===== src/rtl/pipe_reg_file_pkg.sv =====
// Shared types and default sizes for the pipelined register file.
package pipe_reg_file_pkg;

  localparam int unsigned DEF_DATA_W = 32;
  localparam int unsigned DEF_ADDR_W = 5;

  typedef enum logic {
    CLEAR = 1'b0,
    READY = 1'b1
  } state_e;

endpackage : pipe_reg_file_pkg


===== src/rtl/pipe_reg_file_scoreboard.sv =====
// Pending-write scoreboard: one bit per register, set on issue, cleared on write.
module reg_scoreboard
  import pipe_reg_file_pkg::*;
#(
  parameter int unsigned ADDR_W   = DEF_ADDR_W,
  parameter int unsigned ZERO_REG = 1
) (
  input  logic              clk,
  input  logic              rst,
  input  logic              en,
  input  logic              set_en,
  input  logic [ADDR_W-1:0] set_addr,
  input  logic              clr_en,
  input  logic [ADDR_W-1:0] clr_addr,
  input  logic [ADDR_W-1:0] ra1,
  input  logic [ADDR_W-1:0] ra2,
  output logic              pend1_c,
  output logic              pend2_c
);

  localparam int unsigned DEPTH = 1 << ADDR_W;

  logic [DEPTH-1:0] pend_q;
  logic [DEPTH-1:0] pend_d;

  // Clear applied before set so a same-address issue keeps the bit high.
  always_comb begin
    pend_d = pend_q;
    if (en && clr_en) pend_d[clr_addr] = 1'b0;
    if (en && set_en) pend_d[set_addr] = 1'b1;
    if (ZERO_REG != 0) pend_d[0] = 1'b0;
  end

  always_ff @(posedge clk) begin
    if (rst) pend_q <= '0;
    else     pend_q <= pend_d;
  end

  assign pend1_c = en & pend_q[ra1];
  assign pend2_c = en & pend_q[ra2];

endmodule : reg_scoreboard


===== src/rtl/pipe_reg_file.sv =====
// 2R1W register file with post-reset clear sweep and pending-write scoreboard.
// Define REGFILE_BYPASS_EN for same-cycle write-through on the read ports.
module pipe_reg_file
  import pipe_reg_file_pkg::*;
#(
  parameter int unsigned DATA_W   = DEF_DATA_W,
  parameter int unsigned ADDR_W   = DEF_ADDR_W,
  parameter int unsigned ZERO_REG = 1
) (
  input  logic              clk,
  input  logic              rst,
  input  logic [ADDR_W-1:0] ra1,
  input  logic [ADDR_W-1:0] ra2,
  output logic [DATA_W-1:0] rd1,
  output logic [DATA_W-1:0] rd2,
  input  logic              we,
  input  logic [ADDR_W-1:0] wa,
  input  logic [DATA_W-1:0] wd,
  input  logic              iss_en,
  input  logic [ADDR_W-1:0] iss_addr,
  output logic              pend1,
  output logic              pend2,
  output logic              ready
);

  localparam int unsigned       DEPTH = 1 << ADDR_W;
  localparam logic [ADDR_W-1:0] LAST  = ADDR_W'(DEPTH - 1);
  localparam bit                ZERO  = (ZERO_REG != 0);

  state_e            state;
  logic [ADDR_W-1:0] cnt;
  logic [DATA_W-1:0] mem [DEPTH];
  logic              in_ready;
  logic              wr_en;

  assign in_ready = (state == READY);
  assign wr_en    = in_ready && we && !(ZERO && (wa == '0));

  // Sweep FSM; the counter parks on the last entry until the next rst.
  always_ff @(posedge clk) begin
    if (rst) begin
      state <= CLEAR;
      cnt   <= '0;
      ready <= 1'b0;
    end else begin
      case (state)
        CLEAR: begin
          if (cnt == LAST) begin
            state <= READY;
            ready <= 1'b1;
          end else begin
            cnt <= cnt + ADDR_W'(1);
          end
        end
        READY: begin
          state <= READY;
          ready <= 1'b1;
        end
        default: begin
          state <= CLEAR;
          cnt   <= '0;
          ready <= 1'b0;
        end
      endcase
    end
  end

  // Storage has no reset; the sweep zeroes it one entry per cycle.
  always_ff @(posedge clk) begin
    if (!rst) begin
      if (state == CLEAR) mem[cnt] <= '0;
      else if (wr_en)     mem[wa]  <= wd;
    end
  end

  always_comb begin
    rd1 = '0;
    if (in_ready && !(ZERO && (ra1 == '0))) begin
      rd1 = mem[ra1];
`ifdef REGFILE_BYPASS_EN
      if (wr_en && (wa == ra1)) rd1 = wd;
`endif
    end
  end

  always_comb begin
    rd2 = '0;
    if (in_ready && !(ZERO && (ra2 == '0))) begin
      rd2 = mem[ra2];
`ifdef REGFILE_BYPASS_EN
      if (wr_en && (wa == ra2)) rd2 = wd;
`endif
    end
  end

  reg_scoreboard #(
    .ADDR_W   (ADDR_W),
    .ZERO_REG (ZERO_REG)
  ) u_scoreboard (
    .clk      (clk),
    .rst      (rst),
    .en       (in_ready),
    .set_en   (iss_en),
    .set_addr (iss_addr),
    .clr_en   (we),
    .clr_addr (wa),
    .ra1      (ra1),
    .ra2      (ra2),
    .pend1_c  (pend1),
    .pend2_c  (pend2)
  );

endmodule : pipe_reg_file


===== config.mk =====
export PLATFORM = ihp-sg13g2
export DESIGN_NAME = pipe_reg_file
export DESIGN_NICKNAME = d
export VERILOG_FILES = /design/src/rtl/pipe_reg_file_pkg.sv /design/src/rtl/pipe_reg_file_scoreboard.sv /design/src/rtl/pipe_reg_file.sv
export SDC_FILE = /design/constraint.sdc
export NUM_CORES = 1
export LEC_CHECK = 0
export ABC_AREA = 0
export BUFFER_PORTS_ARGS = -buffer_cell sg13g2_buf_2
export CAP_MARGIN = 10
export CORE_MARGIN = 20
export CORE_UTILIZATION = 44
export DETAILED_ROUTE_END_ITERATION = 12
export PLACE_DENSITY = 0.71
export SYNTH_ARGS = -nofsm -noshare
export SYNTH_HDL_FRONTEND = slang
export SYNTH_SLANG_ARGS = --single-unit

===== constraint.sdc =====
create_clock -name clk -period 2.5 [get_ports clk]
set_clock_uncertainty 0.1 [all_clocks]
set_input_delay 0 -clock clk [delete_from_list [all_inputs] [get_ports clk]]
set_output_delay 0 -clock clk [all_outputs]
set_load 0.02 [all_outputs]

==> impl_metrics.yaml, run 1 <==
sta:
  drv_fanout: 2
  fin_crit_sh_pct: 94.9
  max_freq_mhz: 421
  drv_slew: 0
  period_needed_ns: 2.37
  setup_slack_ns: 0.127
  tns_ns: 0
  setup_viol: 0
  hold_violations: 0
  relSlewSlack_pct: 52.7
  rsz0062_at_grt: "true"
  worst_pin_slew_ns: 1.19
hold_path:
  min_path_type: "input pin to flop"
  min_from: "wd[26]"
die:
  n_tap_cell: 0
  dieArea_um2: 283000
  fp.dieW_um: 532
  core_um2: 240000
  std_cell_rows: 129
  ios: 123
  die_h_um: 532
  initial_utilization_pct: 44.4
worst_setup_path:
  cp_max_fo: 8
  arrival_ns: 2.57
  regToRegStartpoint: "in_ready"
  critPathMaxStageDelay_ns: 0.33
  cp_slowest_cell: "nor3_2"
  crit_start: "in_ready"
  cp_cell_sequence: "nand3b_1 -> buf_1 -> nor2_1 -> a221oi_1 -> nor3_2 -> buf_4 -> buf_4 -> mux2_1"
  crit_top_cell: "buf_4"
  crit_family: "simple AND/OR/NAND/NOR gates"
  cp_data_required_time_ns: 2.70
  crit_path_end_kind: "flop"
  criticalPathCategory: "flop to flop"
  crit_path_start_kind: "flop"
  crit_buf_inv: 3
placed_design:
  portBuffers: 122
  placed_cell_area_um2: 115000
  post-place-ws_ns: 0.0183
  place.gp.congestion: 0.494
  hpwlAfterDp_um: 191000
detailed_routing:
  via_per_inst: 6.81
  detail_route.drc_violations: 0
  wl_per_cell_um: 45.8
  drt_iter0_drc: 2187
  metal3_length_um: 122000
  num_vias: 37800
  dr.pass1.iters: 6
  routed_wl_um: 254000
  metal2_length_um: 123000
  wl_metal4_um: 8450
  ant_nets: 0
global_route:
  track_usage_pct: 11.3
  overflow: 0
  use_metal2_pct: 25.5
  busiest_layer: "Metal2"
  grt_max_degree: 17
  use_metal3_pct: 19.9
  antenna_found_initial: 0
  grt_util_metal4_pct: 0.394
  grt_pass1_vias: 40100
  grt_first_pass_wirelength_um: 357000
power:
  finalPower_mw: 41.6
  powerDensity_nw_per_um2: 334
  leakage_nw: 8100
  vdd_drop_max_mv: 10.2
layout:
  utilization_pct: 51.9
  drive_gt1_share_pct: 10.3
  seq_area_um2: 52000
  final_common_cell: "mux2_1"
  fin_area_um2: 124000
  fill_cells: 12200
  fin_nets: 5607
  area_growth_pct: 16.8
  multi_input_area_um2: 47600
  final_cell_mix: "mux2_1 (1083), dfrbpq_1 (1062), tiehi (1062)"
synth:
  ys_seq_area_share_pct: 48.9
  synthesis.area_um2: 106000
  ys_ff_latch: 1062
  synth-main-ff-cell: "dfrbpq_1"
  synthTopCellsByArea: "dfrbpq_1 (49%), mux4_1 (20%), mux2_1 (18%)"
  yosysTopAreaCellShare_pct: 48.9
  yosysTopAreaCell: "dfrbpq_1"
  yosysWarnings: 1
  postSynthCellCount: 3945
  avgSynthCellArea_um2: 27.0
  synthDistinctLibCells: 37
status:
  status: "finished with violations"
  violations: "fanout limit"
cts:
  clk_pin_slew_worst_paths_ns: 0.03
  clock_path_buffers: 4
  clk_latency_ns: 0.42
  cts_buffers: 182
  clock-root-buffer: "buf_16"
  cts_tree: "built"
  cts.sinks: 1062
  htree_levels: 5
job:
  maxCapViolations: 0
[worst register-to-register path, stage by stage, from the launching register on]
cell and delay, ns:
dfrbpq_1 0.24, nand3b_1 0.29, buf_1 0.19, nor2_1 0.15
a221oi_1 0.26, nor3_2 0.33, buf_4 0.28, buf_4 0.21
mux2_1 0.19
[timing repair]
| action | in CTS | in global routing |
|---|---|---|
| resized for setup | 14 | 10 |
| hold buffers | 66 | 0 |
| hold endpoints to repair | 723 | 0 |
| endpoints found under the setup margin | 45 | 75 |
| pin swaps | 2 | 6 |
| setup buffers | 2 | 7 |
[Yosys cell counts, drive strengths merged, types with 8 or more instances]
| master | instances |
|---|---|
| mux2 | 1083 |
| dfrbpq | 1062 |
| mux4 | 549 |
| buf | 517 |
| a22oi | 116 |
| nor2 | 105 |
| nand2 | 85 |
| and2 | 62 |
| a221oi | 61 |
| nor2b | 61 |
| a21oi | 41 |
| nor3 | 34 |
| o21ai | 32 |
| nand2b | 31 |
| inv | 28 |
| nand3 | 23 |
| nor4 | 12 |
| and3 | 11 |
| or2 | 8 |
[cell families (layout without fill, tap and decap cells)]
logic type | Yosys count | in the layout | share of synthesized area [%]
AOI/OAI and AO/OA | 255 | 255 | 2.72
xor gates and xnor gates | 4 | 4 | 0.0545
buffers and inverters | 545 | 1094 | 6.52
DFF | 1062 | 1062 | 48.9
muxes | 1632 | 1632 | 38.1
other | 1 | 1063 | 0.00682
and+or+nand+nor | 446 | 446 | 3.73
[through the flow]
step / instances / hold WS (ns)
global route: 5555 / 0.00319
finish: 5556 / 0.136
floorplan: 5006 / 0.0987
global placement: 5292 / 0.165
CTS: 5548 / 0.00166
detailed placement: 5292 / 0.170
[report_power, final]
group          switching (mW)  total, mW  internal [mW]
registers              0.0180       23.1           23.1
clock network            5.49       16.4           10.9
logic                   0.930       2.11           1.18
[final timing paths]
path / to / slack (ns) / depth (start not counted)
max: mem[31][3] / 0.13 / 8
min: mem[14][26] / 0.14 / 4
max reg2reg: mem[31][3] / 0.13 / 8
min reg2reg: mem[0][28] / 0.17 / 1
[area by class of cell]
| class | instances | area share, % |
|---|---|---|
| clock inverter | 1 | 0.00584 |
| timing repair buffer | 878 | 6.76 |
| clock buffer | 187 | 6.82 |
| sequential | 1062 | 41.8 |
| multi-input combinational | 2337 | 38.3 |
| tie | 1062 | 6.20 |
| antenna | 1 | 0.00438 |
| inverter | 28 | 0.123 |
[flip-flops by register name, summed over array words and instances, names as in the netlist]
register             flops
u_scoreboard.pend_q     31
ready                    1
cnt                      5
mem                   1024
in_ready                 1
[layer usage]
layer / vias up / part of all wire (%)
Metal5: - / 0.13
Metal4: 39 / 3.3
Metal3: 925 / 48
Metal2: 18300 / 48
Metal1: 18600 / -
No activity file was read; power rests on OpenSTA's default activity.
==> inputs of run 2 (changes only) <==
--- a/config.mk
+++ b/config.mk
@@ -11,7 +11,7 @@
 export CORE_MARGIN = 20
 export CORE_UTILIZATION = 44
 export DETAILED_ROUTE_END_ITERATION = 12
-export PLACE_DENSITY = 0.71
+export REMOVE_ABC_BUFFERS = 1
 export SYNTH_ARGS = -nofsm -noshare
 export SYNTH_HDL_FRONTEND = slang
 export SYNTH_SLANG_ARGS = --single-unit
==> constraint.sdc (replaced) <==
create_clock -name clk -period 2.7 [get_ports clk]
set_clock_uncertainty 0.1 [all_clocks]
set_input_delay 0 -clock clk [delete_from_list [all_inputs] [get_ports clk]]
set_output_delay 0 -clock clk [all_outputs]
set_load 0.02 [all_outputs]
==> run 2 against run 1 <==
The run still ends with fanout limit unresolved. Utilization fell by 0.18 points. Global-route usage rose by 0.32 points. Power fell by 7.3%. Sequential cell count did not move.
==> impl_metrics.yaml, run 2 (synthesis results as in run 1) <==
placed_design:
  dp.cells: 5294
  hpwlAfterDp_um: 197000
  post-place-ws_ns: 0.104
  placed_cell_area_um2: 114000
  place.gp.congestion: 0.495
  portBuffers: 122
sta:
  period_needed_ns: 2.44
  relSlewSlack_pct: 54.9
  fin_crit_sh_pct: 90.3
  rsz0062_at_grt: "false"
  drv_slew: 0
  hold_violations: 0
  setup_slack_ns: 0.261
  setup_viol: 0
  max_freq_mhz: 410
  worst_pin_slew_ns: 1.13
  hold_ws_ns: 0.136
  drv_fanout: 2
  tns_ns: 0
global_route:
  grt_first_pass_wirelength_um: 364000
  busiest_layer: "Metal2"
  overflow: 0
  grt_max_degree: 17
  grt_pass1_vias: 39800
  use_metal2_pct: 27.3
  grt_util_metal4_pct: 0.315
  antenna_found_initial: 1
  use_metal3_pct: 19.7
  track_usage_pct: 11.7
layout:
  area_growth_pct: 16.4
  final_common_cell: "mux2_1"
  fin_area_um2: 124000
  regMostFlops: "mem"
  final_cell_mix: "mux2_1 (1083), dfrbpq_1 (1062), tiehi (1062)"
  reg_top3: "mem (1024), u_scoreboard.pend_q (31), cnt (5)"
  largest_reg_flops: 1024
  drive_gt1_share_pct: 9.72
  final_cells: 5548
  fin_nets: 5597
power:
  p_comb_share_pct: 5.1
  vdd_drop_max_mv: 12.7
  power_frac_seq_pct: 55.4
  powerDensity_nw_per_um2: 311
  p_clk_share_pct: 39.5
  p_int_mw: 32.5
  leakage_nw: 8060
  swShare_pct: 15.6
  power_switching_mw: 6.01
cts:
  clock_path_buffers: 4
  cts.sinks: 1062
  clk_pin_slew_worst_paths_ns: 0.03
  htree_levels: 5
  cts_tree: "built"
  cts_buffers: 182
  clock-root-buffer: "buf_16"
  clk_latency_ns: 0.43
detailed_routing:
  dr.pass1.iters: 5
  wl_metal4_um: 7430
  routed_wl_um: 260000
  wl_per_cell_um: 46.9
  metal3_length_um: 121000
  drt_iter0_drc: 2191
  metal2_length_um: 132000
  num_vias: 37800
  detail_route.drc_violations: 0
  ant_nets: 0
  via_per_inst: 6.82
worst_setup_path:
  critPathMaxStageDelay_ns: 0.55
  criticalPathCategory: "flop to flop"
  cp_slowest_cell: "nor3_2"
  crit_path_start_kind: "flop"
  crit_path_end_kind: "flop"
  reg2reg_setup_slack_ns: 0.26
  arrival_ns: 2.64
  endpoint: "mem[27][31]"
  reg2reg_to: "mem[27][31]"
  r2r_cells: 6
  cp_cell_sequence: "nand3b_1 -> nor2_1 -> a221oi_1 -> nor3_2 -> buf_1 -> mux2_1"
  cp_data_required_time_ns: 2.90
  cp_max_fo: 8
  regToRegStartpoint: "in_ready"
  crit_start: "in_ready"
hold_path:
  min_path_type: "input pin to flop"
die:
  fp.dieW_um: 532
  n_tap_cell: 0
  core_um2: 240000
  dieArea_um2: 283000
  std_cell_rows: 129
  initial_utilization_pct: 44.4
  die_h_um: 532
  ios: 123
status:
  violations: "fanout limit"
  status: "finished with violations"
job:
  maxCapViolations: 0
[run 2: cell types whose count changed in the layout (fill, tap and decap cells not counted), moves of 2 or more]
cell,delta
and2_2,+2
buf_1,+23
nor2b_2,-2
dlygate4sd3_1,-5
a21oi_1,+6
antennanp,+2
buf_4,-16
and2_1,-2
nor2b_1,+2
buf_8,-11
a21oi_2,-6
[run 2: metrics by stage]
stage	power (mW)	utilization, %
2_1_floorplan	22.6	-
6_report	38.6	51.7
4_1_cts	38.5	51.7
3_5_place_dp	23.4	47.7
3_3_place_gp	23.4	47.7
5_1_grt	39.2	51.7
[run 2: critical path, delay by kind of cell, from the launching register on]
kind / cells / cell delay (ns)
simple gates: 3 / 1.07
buf+inv: 1 / 0.37
flops: 1 / 0.30
compound gates: 1 / 0.25
mux: 1 / 0.22
[run 2: worst min path at each step]
stage,startpoint,endpoint,slack (ns),depth (start not counted)
floorplan,rst,ready,-0.05,1
global placement,mem[0][14],mem[0][14],0.17,1
detailed placement,ready,ready,0.17,1
CTS,wd[16],mem[23][16],0.02,4
global route,wd[23],mem[10][23],0.03,4
finish,wd[23],mem[10][23],0.14,4
[run 2: power by group through the flow]
stage	registers (mW)	logic [mW]	clock network, mW
2_1_floorplan	21.5	1.09	0
3_3_place_gp	21.5	1.89	0
3_5_place_dp	21.5	1.89	0
4_1_cts	21.4	1.93	15.2
5_1_grt	21.4	2.06	15.8
6_report	21.4	1.97	15.2
[run 2: metal layers]
layer / part of all wire (%) / vias up
Metal5: 0.10 / -
Metal1: - / 18600
Metal4: 2.9 / 32
Metal3: 46 / 848
Metal2: 51 / 18400
[run 2: final cells by class]
class | instances | area [um2]
clock inverters | 1 | 7.26
inverters | 28 | 152
flip-flops and latches | 1062 | 52000
tie cells | 1062 | 7710
fillers | 12400 | 116000
diodes | 3 | 16.3
multi-input cells | 2337 | 47500
repair buffers | 868 | 7990
clock buffers | 187 | 8480
[run 2: repair_timing]
action / CTS / global route
setup endpoints to repair: 6 / 25
pin swaps: 0 / 2
endpoints found under the hold margin: 647 / 0
setup buffers: 0 / 2
gates resized for setup: 3 / 4
hold buffers: 61 / 0
==> inputs of run 3 (changes only) <==
--- a/config.mk
+++ b/config.mk
@@ -5,9 +5,9 @@
 export SDC_FILE = /design/constraint.sdc
 export NUM_CORES = 1
 export LEC_CHECK = 0
-export ABC_AREA = 0
+export ABC_AREA = 1
 export BUFFER_PORTS_ARGS = -buffer_cell sg13g2_buf_2
-export CAP_MARGIN = 10
+export CAP_MARGIN = 20
 export CORE_MARGIN = 20
 export CORE_UTILIZATION = 44
 export DETAILED_ROUTE_END_ITERATION = 12
==> run 3 against run 2 <==
The flow still finishes with violations (fanout limit). Sequential cell count did not move. Count of clock-buffer cells in the layout did not move. Synthesized cell count up 130%. First-iteration DRC count grew to 2.9 times the previous value. Setup slack got worse by 0.21 ns. Cell area increased by 14%. Global-route usage is 3.5 points higher. Power increased by 2.1%. Worst hold slack better by 0.012 ns. Non-clock buffer count grew 753. Combinational power increased by 28%.
==> impl_metrics.yaml, run 3 <==
die:
  ios: 123
  fp.dieW_um: 570
  n_tap_cell: 0
  std_cell_rows: 139
  core_um2: 278000
  dieArea_um2: 325000
  die_h_um: 570
  initial_utilization_pct: 44.4
placed_design:
  portBuffers: 122
  dp.cells: 10900
  placed_cell_area_um2: 131000
  hpwlAfterDp_um: 301000
  post-place-ws_ns: -0.0117
  place.gp.congestion: 0.517
power:
  powerDensity_nw_per_um2: 279
  leakage_nw: 9150
  vdd_drop_max_mv: 25.9
worst_setup_path:
  regToRegStartpoint: "in_ready"
  critPathMaxStageDelay_ns: 0.38
  cp_slowest_cell: "dlygate4sd3_1"
  criticalPathCategory: "input pin to flop"
  cp_cell_sequence: "dlygate4sd3_1 -> dlygate4sd3_1 -> buf_2 -> nor2_2 -> nand2_2 -> a21oi_2 -> inv_4 -> nor2_2 -> buf_4 -> buf_2 -> buf_1 -> nand3_1 -> nand2_1"
  reg2reg_setup_slack_ns: 0.22
  crit_path_end_kind: "flop"
  crit_buf_inv: 7
  crit_family: "buffers and inverters"
  cp_data_required_time_ns: 2.91
  r2r_cells: 11
  crit_path_start_kind: "input pin"
  arrival_ns: 2.86
  reg2reg_to: "mem[24][11]"
  cp_max_fo: 8
detailed_routing:
  via_per_inst: 6.45
  dr.pass1.iters: 7
  routed_wl_um: 395000
  num_vias: 71800
  detail_route.drc_violations: 0
  ant_nets: 0
  wl_per_cell_um: 35.5
  drt_iter0_drc: 6331
layout:
  final_common_cell: "nand2_1"
  multi_input_area_um2: 56600
  largest_reg_flops: 1024
  final_cells: 11100
  final_cell_mix: "nand2_1 (2889), nand3_1 (1867), buf_1 (1187)"
  reg_top3: "mem (1024), u_scoreboard.pend_q (31), cnt (5)"
  seq_area_um2: 52000
  regMostFlops: "mem"
  area_growth_pct: 13.9
  drive_gt1_share_pct: 5.56
  fill_cells: 16800
  fin_nets: 11200
  antenna_cells: 0
  fin_area_um2: 141000
global_route:
  track_usage_pct: 15.1
  grt_max_degree: 17
  overflow: 0
  antenna_found_initial: 3
  grt_pass1_vias: 67600
  grt_first_pass_wirelength_um: 560000
cts:
  htree_levels: 5
  cts_tree: "built"
  clock_path_buffers: 4
  clk_pin_slew_worst_paths_ns: 0.03
  cts_buffers: 182
  cts.sinks: 1062
  clock-root-buffer: "buf_16"
  clk_latency_ns: 0.43
sta:
  drv_fanout: 1
  setup_slack_ns: 0.0541
  hold_ws_ns: 0.148
  hold_violations: 0
  drv_slew: 0
  rsz0062_at_grt: "false"
  tns_ns: 0
  max_freq_mhz: 378
  fin_crit_sh_pct: 98.0
  period_needed_ns: 2.65
  setup_viol: 0
  relSlewSlack_pct: 68.7
  worst_pin_slew_ns: 0.785
status:
  status: "finished with violations"
  violations: "fanout limit"
hold_path:
  min_path_type: "input pin to flop"
  min_from: "iss_addr[2]"
  whs_endpoint: "u_scoreboard.pend_q[26]"
  holdPathStages: 5
synth:
  synthesis.area_um2: 124000
  ys_seq_area_share_pct: 42.1
  ys_ff_latch: 1062
  synthTopCellsByArea: "dfrbpq_1 (42%), nand2_1 (17%), nand3_1 (14%)"
  yosysTopAreaCellShare_pct: 42.1
  synthTopCellsByCount: "nand2_1 (2890), nand3_1 (1867), dfrbpq_1 (1062), a21oi_1 (629), o21ai_1 (454)"
  synthDistinctLibCells: 28
  avgSynthCellArea_um2: 13.4
  yosysWarnings: 1
  postSynthCellCount: 9213
  synth-main-ff-cell: "dfrbpq_1"
  yosysMostFrequentCell: "nand2_1"
  yosysTopAreaCell: "dfrbpq_1"
job:
  maxCapViolations: 0
-- run 3: cell types whose count changed in the layout (fill, tap and decap cells not counted), moves of 40 or more --
cell,change
a22oi_1,+57
a21oi_1,+593
nand2_2,+49
and2_1,-53
buf_1,+698
nand2_1,+2805
o21ai_1,+422
mux2_1,-1080
nand2b_1,+323
mux4_1,-549
nand3_1,+1844
nor2_1,+40
a221oi_1,-61
inv_1,+394
-- run 3: worst max-delay path by stage --
| stage | from | endpoint | cells after the start |
|---|---|---|---|
| 2_1_floorplan | in_ready | mem[30][0] | 8 |
| 3_3_place_gp | wa[3] | mem[31][13] | 13 |
| 3_5_place_dp | wa[3] | mem[31][13] | 13 |
| 4_1_cts | rst | mem[31][13] | 12 |
| 5_1_grt | rst | mem[10][28] | 15 |
| 6_report | rst | mem[24][11] | 13 |
-- run 3: what timing repair did --
action / 4_1_cts / 5_1_grt
setup buffers: 0 / 3
hold buffers: 71 / 0
setup endpoints to repair: 0 / 29
endpoints found under the hold margin: 918 / 0
gates resized for setup: 0 / 2
-- run 3: power breakdown --
part	total (mW)	switching, mW	internal (mW)
registers	21.4	0.0137	21.3
clock network	15.5	5.38	10.1
logic	2.52	1.83	0.691
-- run 3: metrics by stage --
stage,util (%),power (mW)
floorplan,-,22.7
global placement,47.1,23.9
detailed placement,47.1,23.9
CTS,50.6,39.1
global route,50.6,40.1
finish,50.6,39.4
-- run 3: layout make-up --
type,instances,share of cell area [%]
clock buffer,187,6.02
multi-input combinational,6774,40.2
sequential,1062,36.9
tie,1062,5.47
clock inverter,1,0.00515
inverter,424,1.65
timing repair buffer,1621,9.72
-- run 3: worst register-to-register path: stages, from the launching register on --
cell and delay, ns:
dfrbpq_1 0.20, nand2_2 0.07, nor2_2 0.14, nand2_2 0.15, a21oi_2 0.26, inv_4 0.09
nor2_2 0.27, buf_4 0.28, buf_2 0.25, buf_1 0.30, nand3_1 0.18, nand2_1 0.07
-- run 3: cell families (layout without fill, tap and decap cells) --
| family | after synthesis | count (layout) | share of synthesized area [%] |
|---|---|---|---|
| multiplexers | 3 | 3 | 0.0440 |
| AND/OR/NAND/NOR | 5493 | 5493 | 36.0 |
| flip-flops | 1062 | 1062 | 42.1 |
| buffers and inverters | 1376 | 2233 | 12.1 |
| AO/OA/AOI/OAI | 1278 | 1278 | 9.69 |
| other | 1 | 1062 | 0.00587 |
-- run 3: layer usage --
| layer | vias up | GRT usage, % | routed length, um |
|---|---|---|---|
| Metal4 | 163 | 1.93 | 40000 |
| Metal1 | 33800 | - | - |
| Metal5 | - | 0.0802 | 1770 |
| Metal2 | 33300 | 34.2 | 172000 |
| Metal3 | 4554 | 25.2 | 181000 |
